<file path="src/rtl/program_loader.sv">
// Copies a program image word by word from the disk read port into instruction memory.
// One word is in flight at a time; every output is registered.
module program_loader #(
  parameter int unsigned MEM_WORDS  = 201,
  parameter logic [2:0]  WRITE_CODE = 3'd1
) (
  input  logic        clock,
  input  logic        reset,
  input  logic        start,
  input  logic [31:0] src_base,
  input  logic [31:0] dst_base,
  input  logic [31:0] length,
  output logic        disk_req,
  output logic [31:0] disk_addr,
  input  logic        disk_ack,
  input  logic [31:0] disk_data,
  output logic [31:0] entradaDeInstrucao,
  output logic [31:0] posicaoParaSalvarInstrucao,
  output logic [2:0]  controleSalvaInstrucao,
  output logic        busy,
  output logic        done,
  output logic        error
);

  typedef enum logic [2:0] {StIdle, StReq, StWrite, StDone, StErr} state_t;

  state_t      state_q;
  logic [31:0] src_q;
  logic [31:0] dst_q;
  logic [31:0] len_q;
  logic [31:0] count_q;

  logic [32:0] dst_end;
  logic        too_long;
  logic        last_word;

  // 33-bit sum so a destination near the top of the address space cannot wrap into range.
  assign dst_end   = {1'b0, dst_base} + {1'b0, length};
  assign too_long  = dst_end > 33'(MEM_WORDS);
  assign last_word = (count_q + 32'd1) == len_q;

  always_ff @(posedge clock or negedge reset) begin
    if (!reset) begin
      state_q                    <= StIdle;
      src_q                      <= '0;
      dst_q                      <= '0;
      len_q                      <= '0;
      count_q                    <= '0;
      disk_req                   <= 1'b0;
      disk_addr                  <= '0;
      entradaDeInstrucao         <= '0;
      posicaoParaSalvarInstrucao <= '0;
      controleSalvaInstrucao     <= 3'd0;
      busy                       <= 1'b0;
      done                       <= 1'b0;
      error                      <= 1'b0;
    end else begin
      done                   <= 1'b0;
      error                  <= 1'b0;
      controleSalvaInstrucao <= 3'd0;
      unique case (state_q)
        StIdle: begin
          if (start) begin
            src_q   <= src_base;
            dst_q   <= dst_base;
            len_q   <= length;
            count_q <= '0;
            if (length == 32'd0) begin
              state_q <= StDone;
              done    <= 1'b1;
              busy    <= 1'b1;
            end else if (too_long) begin
              state_q <= StErr;
              error   <= 1'b1;
            end else begin
              state_q   <= StReq;
              disk_req  <= 1'b1;
              disk_addr <= src_base;
              busy      <= 1'b1;
            end
          end
        end
        StReq: begin
          if (disk_ack) begin
            state_q                    <= StWrite;
            disk_req                   <= 1'b0;
            entradaDeInstrucao         <= disk_data;
            posicaoParaSalvarInstrucao <= dst_q + count_q;
            controleSalvaInstrucao     <= WRITE_CODE;
          end
        end
        StWrite: begin
          if (last_word) begin
            state_q <= StDone;
            done    <= 1'b1;
          end else begin
            state_q   <= StReq;
            count_q   <= count_q + 32'd1;
            disk_req  <= 1'b1;
            disk_addr <= src_q + count_q + 32'd1;
          end
        end
        StDone: begin
          state_q <= StIdle;
          busy    <= 1'b0;
        end
        StErr: begin
          state_q <= StIdle;
        end
        default: begin
          state_q <= StIdle;
        end
      endcase
    end
  end

endmodule

</file>
<file path="config.mk">
export PLATFORM = ihp-sg13g2
export DESIGN_NAME = program_loader
export DESIGN_NICKNAME = d
export VERILOG_FILES = /design/src/rtl/program_loader.sv
export SDC_FILE = /design/constraint.sdc
export NUM_CORES = 1
export LEC_CHECK = 0
export BUFFER_PORTS_ARGS = -buffer_cell sg13g2_buf_2
export CORE_MARGIN = 25
export CORE_UTILIZATION = 60
export CTS_CLUSTER_SIZE = 4
export DETAILED_ROUTE_END_ITERATION = 12
export PLACE_DENSITY_LB_ADDON = 0.15
export SYNTH_ARGS = -nofsm -noshare
export SYNTH_HDL_FRONTEND = slang
export SYNTH_SLANG_ARGS = --single-unit
</file>
<file path="constraint.sdc">
create_clock -name clock -period 4.2 [get_ports clock]
set_input_delay 0.84 -clock clock [delete_from_list [all_inputs] [get_ports clock]]
set_output_delay 0.84 -clock clock [all_outputs]
set_load 0.01 [all_outputs]
</file>
* After elaboration in Yosys (flattened, before gate mapping)
Cells that the tools add are included.
W data, S select, Z words.
** Operators by class
- $mul :: 0
- Order comparisons :: 1
- Reductions and logical operators :: 12
- Mux-type cells :: 33
- Shift operators :: 0
- Equal/unequal tests :: 10
- Divide/modulo/power cells :: 0
- Bitwise logic cells :: 0
- $add $sub $neg :: 5
** Operator list (count)
- $mux W32 :: 6
- $pmux W32 S2 :: 2
- $add A32 B1 Y32 const B :: 2
- $add A32 B32 Y32 :: 2
- $add A32 B32 Y33 :: 1
- $gt A33 B8 Y1 const B :: 1
- $eq A32 B32 Y1 :: 1
- $logic_not A32 Y1 :: 1
- $mux W1 :: 16
- $mux W3 :: 4
- $ne A2 B2 Y1 const B :: 5
- $pmux W3 S3 :: 1
- $eq A3 B2 Y1 const B :: 2
- $reduce_and A2 Y1 :: 3
- $reduce_and A3 Y1 :: 2
- $reduce_and A6 Y1 :: 1
- $reduce_and A5 Y1 :: 1
- $pmux W1 S2 :: 2
- $reduce_bool A2 Y1 :: 2
- $eq A3 B1 Y1 const B :: 1
- $logic_not A3 Y1 :: 1
- $ne A3 B3 Y1 const B :: 1
- $pmux W1 S3 :: 1
- $reduce_bool A3 Y1 :: 1
- $mux W2 :: 1
** Storage, ports and cells
- Register bits :: 234
- Word-level logic and storage cells :: 74
- Bits in writable memories :: 0
- Output and inout port bits :: 103
- Latch bits :: 0
- Memories :: 0
- Input bits :: 132
- Bits in read-only memories :: 0

* Depth between registers and ports, before layout
Gate-level depths: netlist of run 1.
- Depth in word-level cells :: 6
- Gate-level depth with buffers :: 24
- Depth with buffers taken out :: 15

* Least setup slack after synthesis of run 1
Ideal clock, no wire load.
- Path type :: input to register
- Start :: input port length[0]
- End :: register disk_addr[10]
- Data required time :: 4.072 ns
- Stages :: 23
- Library setup time :: 0.128 ns
- Arrival time :: 3.244 ns
- Slack :: 0.829 ns
- Path buffers :: 9
- Cells stage by stage :: buf_8 nand3_1 buf_4 a221oi_1 or3_2 a221oi_1 buf_4 a221oi_1 buf_4 a21o_1 buf_4 a21o_1 and4_1 a221oi_1 buf_4 mux2_1 nand4_1 nor4_2 a21oi_2 buf_8 buf_16 buf_8 o21ai_1
** Between the ends
- Cells in the longest elaborated chain, start to end :: 4
- Elaborated cells on any way between the ends :: 6
- Those cells by class :: add/sub: 1; order compare: 1; eq/ne: 2; reduce/logical: 2
** Ends and longest elaborated chain
- start, declared :: line 12 : input logic [31:0] length,
- $add A32 B32 Y33 :: line 38 : assign dst_end = {1'b0, dst_base} + {1'b0, length};
- $gt A33 B8 Y1 :: line 39 : assign too_long = dst_end > 33'(MEM_WORDS);
- $ne A2 B2 Y1 (no line)
- $reduce_and A5 Y1 (no line) *
- end signal, assigned :: line 78 : disk_addr <= src_base;
- end signal, assigned :: line 100 : disk_addr <= src_q + count_q + 32'd1;
- end, declared :: line 14 : output logic [31:0] disk_addr,
Mark *: on every way between the ends. The rest lies on a longest branch, timed or not.
A chain may end at the register's enable or synchronous reset.

* Worst setup path in the final report of run 1
- Start :: register count_q[4]
- End :: register disk_addr[1]
** Between the ends
- Cells in the longest elaborated chain, start to end :: 4
** Ends and longest elaborated chain
- start, declared :: line 31 : logic [31:0] count_q;
- start signal, assigned :: line 98 : count_q <= count_q + 32'd1;
- $add A32 B1 Y32 :: line 40 : assign last_word = (count_q + 32'd1) == len_q;
- $eq A32 B32 Y1 :: line 40
- $ne A2 B2 Y1 (no line)
- $reduce_and A5 Y1 (no line)
Every way passes these cells.

==> results of run 1 <==
## worst reg2reg max path, stage by stage, from the launching register on
cell and delay (ns):
dfrbpq_1 0.27, and4_1 0.23, nand4_1 0.32, nor4_1 0.24, buf_1 0.22, nand4_1 0.33, nor3_1 0.18, o21ai_1 0.09
o21ai_1 0.06, nand3_1 0.09, nor4_1 0.36, or2_1 0.31, nor2_1 0.22, a21oi_2 0.17, buf_8 0.14, buf_2 0.12
buf_1 0.13, nand2_1 0.08, o21ai_1 0.04
## worst paths after layout
check	from	to	slack, ns	cells past startpoint
setup / recovery	count_q[4]	disk_addr[1]	0.47	18
hold / removal	disk_addr[5]	disk_addr[5]	0.28	2
setup reg to reg	count_q[4]	disk_addr[1]	0.47	18
hold reg to reg	disk_addr[5]	disk_addr[5]	0.28	2
max in group asynchronous	reset	entradaDeInstrucao[26]	2.47	5
min in group asynchronous	reset	entradaDeInstrucao[14]	0.72	1
## synthesized netlist by cell type, drive strengths merged
cell type	n	area, µm²
nor4	39	468.1
and4	8	116.1
nor2b	25	226.8
nor3	54	497.1
or3	12	156.0
a21o	46	584.2
xnor2	130	1887
xor2	58	841.9
nand3b	13	165.1
nand2	182	1321
nand4	33	359.3
a21oi	110	1036
and2	38	344.7
buf	261	2384
inv	60	333.8
tielo	1	7.258
nand2b	27	244.9
nand3	32	290.3
or4	5	72.58
a22oi	28	303.8
and3	21	266.7
dfrbpq	232	11370
nor2	174	1266
or2	25	226.8
a221oi	25	362.9
mux2	128	2324
o21ai	229	2077
## cell usage in the layout (no fill, tap or decap), types with 46 or more instances in the layout
cell type / n
buf_2: 236
dfrbpq_1: 232
o21ai_1: 229
nand2_1: 182
nor2_1: 173
buf_1: 156
xnor2_1: 130
mux2_1: 127
a21oi_1: 103
buf_16: 80
xor2_1: 58
inv_1: 56
nor3_1: 53
a21o_1: 46
## cells by family after synthesis
| family | count (synthesis) |
|---|---|
| mux | 128 |
| other cells | 1 |
| simple gates | 688 |
| xor+xnor | 188 |
| compound gates | 438 |
| flops | 232 |
| buf+inv | 321 |
## through the flow
step	setup slack (ns)	instances
after floorplan	0.8286	1997
after global placement	0.3029	2131
after detailed placement	0.1631	2131
after CTS	0.5435	2212
after global routing	0.2103	2212
final	0.4669	2212
## report_power, final
part | total (W) | switching (W) | internal, W
registers | 0.00326 | 0.000119 | 0.00314
logic | 0.000609 | 0.000320 | 0.000289
clock network | 0.00371 | 0.000942 | 0.00277
## registers in the layout, indices dropped and copies added, names as in the netlist
signal / count
count_q: 32
disk_req: 1
len_q: 32
src_q: 32
controleSalvaInstrucao: 1
error: 1
posicaoParaSalvarInstrucao: 32
busy: 1
dst_q: 32
entradaDeInstrucao: 32
done: 1
state_q: 3
disk_addr: 32
## layer usage
layer / up-vias / track usage
Metal5: - / 0
Metal4: 0 / 0.002169
Metal2: 6541 / 0.2587
Metal3: 391 / 0.1860
Metal1: 7350 / -
## final cells by class
type | count | area (µm²)
clock buffers | 81 | 3652
flip-flops and latches | 232 | 11370
multi-input cells | 1442 | 15440
fillers | 2239 | 14380
repair buffers | 395 | 3326
tie cells | 2 | 14.52
inverters | 60 | 333.9
==> flow_metrics.env, run 1 <==
export IMPL_status="complete, but fails checks"
export IMPL_failed_checks="fanout limit"
export IMPL_hold_buffers=0
export IMPL_skew_ns=0.02200
export IMPL_dieArea_um2=73900
export IMPL_cts_tree="done"
export IMPL_yosys_register_bits=232
export IMPL_cts_buffer_depth=3
export IMPL_drive_gt1_frac=0.1537
export IMPL_period_minus_slack_ns=3.733
export IMPL_final_util=0.7036
export IMPL_drt_metal2_wl_um=31090
export IMPL_synthSimpleGateAreaFrac=0.2039
export IMPL_drv_fanout=1
export IMPL_wl_metal3_um=29690
export IMPL_cp_arrival_ns=3.99
export IMPL_drt_pass1_iterations=5
export IMPL_synth_area_um2=29530
export IMPL_hold_ws_ns=0.2782
export IMPL_setup_viol=0
export IMPL_ir_drop_mv=5.418
export IMPL_avgSynthCellArea_um2=14.80
export IMPL_p_leak_nw=1161
export IMPL_drc=0
export IMPL_clock_sinks=232
export IMPL_critical_path_class="reg -> reg"
export IMPL_ant_nets=0
export IMPL_dp_hpwl_um=50430
export IMPL_clk_latency_ns=0.39
export IMPL_rsz0062_at_grt="false"
export IMPL_cts_clk_slew_worst_paths_ns=0.02
export IMPL_post_cts_resize_count=0
export IMPL_cp_top_family="simple AND/OR/NAND/NOR gates"
export IMPL_fmax_mhz=267.9
export IMPL_start_kind="register"
export IMPL_vias_per_cell=6.457
export IMPL_syn_instance_count=1996
export IMPL_overflow=0
export IMPL_worstMarginPinSlew_ns=0.4324
export IMPL_gp_congestion=0.5466
export IMPL_nets=2340
export IMPL_antenna_found_initial=0
export IMPL_slowest_delay_ns=0.36
export IMPL_root_buffer="buf_8"
export IMPL_htreeDepth=4
export IMPL_ys_warn_count=1
export IMPL_yosys_mux_area_fraction=0.07871
export IMPL_slew_viol_final=0
export IMPL_top_layer="Metal4"
export IMPL_grt_util_all_layers=0.1099
export IMPL_wl_metal4_um=2383
export IMPL_pwr_density_cell_nw_per_um2=222.0
export IMPL_wl_per_cell_um=28.55
export IMPL_initial_core_util=0.6087
export IMPL_vias=14280
export IMPL_synth_seq_area_share=0.3849
export IMPL_setup_tns_ns=0
export IMPL_area_delta_synth_final_pct=15.58
export IMPL_crit_path_top_delay_cell="nor4_1"
export IMPL_hold_path_class="reg -> reg"
export IMPL_die_height_um=271.9
export IMPL_hold_violations=0
export IMPL_fin_crit_sh=0.8888
export IMPL_antennaDiodeCount=0
export IMPL_totalWireLength_um=63160
export IMPL_cts_buffers=75
export IMPL_crit_fanout=8
export IMPL_std_cell_rows=58
export IMPL_crit_top_cell="o21ai_1"
export IMPL_first_global_vias=14290
export IMPL_synth_comb_area_leader="simple AND/OR/NAND/NOR gates"
export IMPL_worstPathCellList="and4_1 -> nand4_1 -> nor4_1 -> buf_1 -> nand4_1 -> nor3_1 -> o21ai_1 -> o21ai_1 -> nand3_1 -> nor4_1 -> or2_1 -> nor2_1 -> a21oi_2 -> buf_8 -> buf_2 -> buf_1 -> nand2_1 -> o21ai_1"
export IMPL_p_total_w=0.007578
export IMPL_drt_initial_drc_count=804
export IMPL_post_cts_setup_buffers=0
export IMPL_slew_headroom=0.8276
export IMPL_placed_cell_area_um2=30480
export IMPL_dieWidth_um=271.9
export IMPL_grt_max_degree=17
export IMPL_nWellTaps=0
export IMPL_cp_data_required_time_ns=4.46
export IMPL_crit_path_end_kind="register"
export IMPL_synth_distinct_cells=38
export IMPL_grt_pass1_wl_um=96160
export IMPL_maxCapViolCount=0
export IMPL_io_buffers=232
export IMPL_path_buf_inv=4
export IMPL_synth_compound_area_share=0.1478
export IMPL_io_pins=235
export IMPL_core_um2=48510
export IMPL_synthXorXnorAreaFrac=0.09241
export IMPL_design_area_um2=34130
Power figures use the tool's default switching activity.
==> inputs of run 2 (changes only) <==
--- a/config.mk
+++ b/config.mk
@@ -10,7 +10,7 @@
 export CORE_UTILIZATION = 60
 export CTS_CLUSTER_SIZE = 4
 export DETAILED_ROUTE_END_ITERATION = 12
-export PLACE_DENSITY_LB_ADDON = 0.15
+export PLACE_DENSITY = 0.84
 export SYNTH_ARGS = -nofsm -noshare
 export SYNTH_HDL_FRONTEND = slang
 export SYNTH_SLANG_ARGS = --single-unit
==> flow_metrics.env, run 2 (synthesis gave the netlist of run 1 again) <==
export IMPL_nWellTaps=0
export IMPL_grt_pass1_wl_um=100600
export IMPL_hold_violations=0
export IMPL_hold_ws_ns=0.2779
export IMPL_skew_ns=0.02446
export IMPL_slew_headroom=0.8309
export IMPL_period_minus_slack_ns=3.844
export IMPL_worstMarginPinSlew_ns=0.4240
export IMPL_setup_tns_ns=0
export IMPL_dp_slack_ns=0.05369
export IMPL_setup_viol=0
export IMPL_reg2reg_depth=19
export IMPL_gp_congestion=0.5467
export IMPL_antennaDiodeCount=0
export IMPL_first_global_vias=14290
export IMPL_fin_crit_sh=0.9152
export IMPL_crit_path_end_kind="register"
export IMPL_clock_sinks=232
export IMPL_die_height_um=271.9
export IMPL_holdPathStages=2
export IMPL_maxCapViolCount=0
export IMPL_io_buffers=232
export IMPL_post_cts_setup_buffers=0
export IMPL_dp_hpwl_um=51480
export IMPL_cts_buffers=75
export IMPL_nets=2342
export IMPL_failed_checks="fanout limit"
export IMPL_p_switching_w=0.001422
export IMPL_hold_path_class="reg -> reg"
export IMPL_cts_tree="done"
export IMPL_overflow=0
export IMPL_p_int_w=0.006196
export IMPL_cp_arrival_ns=4.11
export IMPL_p_leak_nw=1176
export IMPL_pwr_density_cell_nw_per_um2=223.2
export IMPL_setup_ws_ns=0.3561
export IMPL_std_cell_rows=58
export IMPL_dieWidth_um=271.9
export IMPL_slew_viol_final=0
export IMPL_io_pins=235
export IMPL_cts_buffer_depth=3
export IMPL_drt_initial_drc_count=1290
export IMPL_cp_data_required_time_ns=4.47
export IMPL_hold_buffers=0
export IMPL_initial_core_util=0.6087
export IMPL_crit_path_top_delay_cell="a221oi_1"
export IMPL_start_kind="input pin"
export IMPL_drive_gt1_frac=0.1522
export IMPL_wl_per_cell_um=30.27
export IMPL_fmax_mhz=260.2
export IMPL_clk_latency_ns=0.40
export IMPL_root_buffer="buf_8"
export IMPL_ir_drop_mv=5.834
export IMPL_area_delta_synth_final_pct=15.61
export IMPL_cts_clk_slew_worst_paths_ns=0.02
export IMPL_drv_fanout=1
export IMPL_vias=14720
export IMPL_crit_top_cell="a221oi_1"
export IMPL_drt_pass1_iterations=5
export IMPL_core_um2=48510
export IMPL_critical_path_class="in -> reg"
export IMPL_crit_fanout=8
export IMPL_antenna_found_initial=0
export IMPL_slowest_delay_ns=0.34
export IMPL_grt_max_degree=17
export IMPL_p_comb_frac=0.082
export IMPL_grt_util_all_layers=0.1161
export IMPL_ant_nets=0
export IMPL_rsz0062_at_grt="false"
export IMPL_drc=0
export IMPL_dieArea_um2=73900
export IMPL_htreeDepth=4
export IMPL_totalWireLength_um=67010
export IMPL_post_cts_resize_count=0
export IMPL_worstPathCellList="buf_2 -> nand3_1 -> a221oi_1 -> or3_2 -> a221oi_1 -> a221oi_1 -> a21oi_2 -> xnor2_1 -> nor4_2 -> nand4_1 -> nor4_1 -> nand4_1 -> nor4_2 -> a21oi_2 -> buf_8 -> buf_1 -> buf_1 -> nand2_1 -> o21ai_1"
export IMPL_vias_per_cell=6.650
export IMPL_seq_power_share=0.428
export IMPL_clkPwrFrac=0.490
export IMPL_status="complete, but fails checks"
export IMPL_swShare=0.1867
export IMPL_layout_commonest_cell="buf_2"
export IMPL_layout_common_cells="233 x buf_2, 232 x dfrbpq_1, 229 x o21ai_1"
-- run 2: cell type report --
class	instances	area, µm²
Multi-Input combinational cell	1442	15440
Fill cell	2168	14370
Sequential cell	232	11370
Timing Repair Buffer	397	3335
Clock buffer	81	3652
Tie cell	2	14.52
Inverter	60	333.9
-- run 2: power by group through the flow --
| stage | logic (W) | clock network, W | registers [W] |
|---|---|---|---|
| 2_1_floorplan | 0.000525 | 0 | 0.00319 |
| 3_3_place_gp | 0.000578 | 0 | 0.00327 |
| 3_5_place_dp | 0.000601 | 0 | 0.00327 |
| 4_1_cts | 0.000613 | 0.00375 | 0.00326 |
| 5_1_grt | 0.000674 | 0.00385 | 0.00328 |
| 6_report | 0.000621 | 0.00374 | 0.00326 |
-- run 2: through the flow --
step / area (µm²) / std cells / total power (W) / util
2_1_floorplan: 29540 / 1997 / 0.003712 / -
3_3_place_gp: 30490 / 2133 / 0.003843 / 0.6285
3_5_place_dp: 30490 / 2133 / 0.003874 / 0.6285
4_1_cts: 34140 / 2214 / 0.007618 / 0.7038
5_1_grt: 34140 / 2214 / 0.007800 / 0.7038
6_report: 34140 / 2214 / 0.007619 / 0.7038
-- run 2: per-layer routing --
layer	up-vias	track usage	wire length, µm
Metal1	7352	-	-
Metal4	23	0.01026	4682
Metal2	6692	0.2897	33740
Metal3	655	0.1771	28470
Metal5	-	0	124
-- run 2: final timing paths --
kind	startpoint	endpoint	slack (ns)
max	dst_base[1]	disk_addr[23]	0.36
min in group asynchronous	reset	len_q[13]	0.83
min	disk_addr[11]	disk_addr[11]	0.28
min reg2reg	disk_addr[11]	disk_addr[11]	0.28
max in group asynchronous	reset	src_q[31]	2.45
max reg2reg	count_q[4]	disk_addr[23]	0.44
-- run 2: critical path, delay by kind of cell --
family	cells	cell delay, ns
xor+xnor	1	0.16
compound gates	6	1.12
simple gates	8	1.51
buf+inv	4	0.47
==> inputs of run 3 (changes only) <==
--- a/config.mk
+++ b/config.mk
@@ -6,11 +6,13 @@
 export NUM_CORES = 1
 export LEC_CHECK = 0
 export BUFFER_PORTS_ARGS = -buffer_cell sg13g2_buf_2
+export CELL_PAD_IN_SITES_DETAIL_PLACEMENT = 0
+export CELL_PAD_IN_SITES_GLOBAL_PLACEMENT = 1
 export CORE_MARGIN = 25
-export CORE_UTILIZATION = 60
+export CORE_UTILIZATION = 47
 export CTS_CLUSTER_SIZE = 4
 export DETAILED_ROUTE_END_ITERATION = 12
-export PLACE_DENSITY = 0.84
+export PLACE_DENSITY_LB_ADDON = 0.1
 export SYNTH_ARGS = -nofsm -noshare
 export SYNTH_HDL_FRONTEND = slang
 export SYNTH_SLANG_ARGS = --single-unit
==> flow_metrics.env, run 3 (synthesis gave the netlist of run 1 again) <==
export IMPL_htreeDepth=4
export IMPL_cts_buffers=75
export IMPL_hold_violations=0
export IMPL_area_delta_synth_final_pct=15.55
export IMPL_skew_ns=0.01231
export IMPL_totalWireLength_um=65180
export IMPL_cts_buffer_depth=3
export IMPL_antennaDiodeCount=0
export IMPL_cp_data_required_time_ns=4.47
export IMPL_vias_per_cell=6.349
export IMPL_nets=2339
export IMPL_antenna_found_initial=0
export IMPL_overflow=0
export IMPL_grt_util_all_layers=0.09358
export IMPL_dieWidth_um=300.7
export IMPL_rsz0062_at_grt="false"
export IMPL_post_cts_resize_count=0
export IMPL_drc=0
export IMPL_pwr_density_cell_nw_per_um2=222.5
export IMPL_failed_checks="fanout limit"
export IMPL_fin_crit_sh=0.8582
export IMPL_drt_initial_drc_count=784
export IMPL_clk_latency_ns=0.40
export IMPL_die_height_um=300.7
export IMPL_std_cell_rows=65
export IMPL_grt_pass1_wl_um=98500
export IMPL_post_cts_setup_buffers=0
export IMPL_vias=14040
export IMPL_p_leak_nw=1938
export IMPL_layout_common_cells="239 x buf_2, 232 x dfrbpq_1, 229 x o21ai_1"
export IMPL_clock_sinks=232
export IMPL_drive_gt1_frac=0.1547
export IMPL_hold_path_class="reg -> reg"
export IMPL_nWellTaps=0
export IMPL_cts_tree="done"
export IMPL_period_minus_slack_ns=3.604
export IMPL_setup_viol=0
export IMPL_fmax_mhz=277.4
export IMPL_io_buffers=232
export IMPL_first_global_vias=14190
export IMPL_critical_path_class="in -> reg"
export IMPL_ir_drop_mv=22.12
export IMPL_slew_headroom=0.8157
export IMPL_start_kind="input pin"
export IMPL_wl_per_cell_um=29.48
export IMPL_ant_nets=0
export IMPL_worstMarginPinSlew_ns=0.4620
export IMPL_gp_congestion=0.5307
export IMPL_status="complete, but fails checks"
export IMPL_slew_viol_final=0
export IMPL_drt_pass1_iterations=4
export IMPL_cp_arrival_ns=3.87
export IMPL_grt_max_degree=17
export IMPL_setup_tns_ns=0
export IMPL_drv_fanout=1
export IMPL_root_buffer="buf_8"
export IMPL_crit_fanout=7
export IMPL_hold_buffers=0
export IMPL_initial_core_util=0.4806
export IMPL_io_pins=235
export IMPL_crit_path_end_kind="register"
export IMPL_core_um2=61440
export IMPL_dp_hpwl_um=53000
export IMPL_layout_commonest_cell="buf_2"
export IMPL_hold_ws_ns=0.2750
export IMPL_dieArea_um2=90400
export IMPL_maxCapViolCount=0
export IMPL_cts_clk_slew_worst_paths_ns=0.02
-- run 3: layer usage --
layer	routed length [µm]	track usage	vias to the layer above
Metal1	-	-	7339
Metal2	32310	0.2146	6493
Metal3	31710	0.1641	203
Metal4	1105	0	2
Metal5	47	0	-
-- run 3: area by class of cell --
type                       count  area (µm²)
clock buffer                  81        3652
fill                        3405       27320
inverter                      60       333.9
multi-input combinational   1442       15440
sequential                   232       11370
tie                            2       14.52
timing repair buffer         394        3317
-- run 3: where the power goes --
| group | internal (W) | total [W] | switching, W |
|---|---|---|---|
| Clock | 0.00277 | 0.00373 | 0.000954 |
| Sequential | 0.00314 | 0.00325 | 0.000118 |
| Combinational | 0.000288 | 0.000611 | 0.000323 |
-- run 3: critical path: stages --
cell and delay (ns):
buf_2 0.08, nand3_1 0.21, a221oi_1 0.21, or3_2 0.15, a221oi_1 0.14, a221oi_1 0.19
buf_1 0.16, a21o_1 0.22, nand4_1 0.15, nand4_1 0.09, xnor2_1 0.07, nor4_1 0.26
nand4_1 0.17, buf_1 0.13, nor4_2 0.21, a21oi_2 0.22, buf_4 0.14, buf_2 0.10
a21oi_1 0.09, a22oi_1 0.06
-- run 3: worst paths after layout --
check	from	end	slack, ns	cells after the start
max	length[0]	disk_addr[27]	0.60	20
min	disk_addr[14]	disk_addr[14]	0.27	2
max reg2reg	count_q[4]	count_q[5]	0.64	15
min reg2reg	disk_addr[14]	disk_addr[14]	0.27	2
max in group asynchronous	reset	entradaDeInstrucao[29]	2.39	5
min in group asynchronous	reset	src_q[4]	0.90	2
-- run 3: through the flow --
| step | instances | instance area (µm²) | worst slack (ns) | util | power [W] |
|---|---|---|---|---|---|
| 2_1_floorplan | 1997 | 29540 | 0.8286 | - | 0.003712 |
| 3_3_place_gp | 2130 | 30470 | 0.2479 | 0.4959 | 0.003872 |
| 3_5_place_dp | 2130 | 30470 | 0.1891 | 0.4959 | 0.003882 |
| 4_1_cts | 2211 | 34120 | 0.5671 | 0.5554 | 0.007627 |
| 5_1_grt | 2211 | 34120 | 0.2242 | 0.5554 | 0.007813 |
| 6_report | 2211 | 34120 | 0.5957 | 0.5554 | 0.007593 |
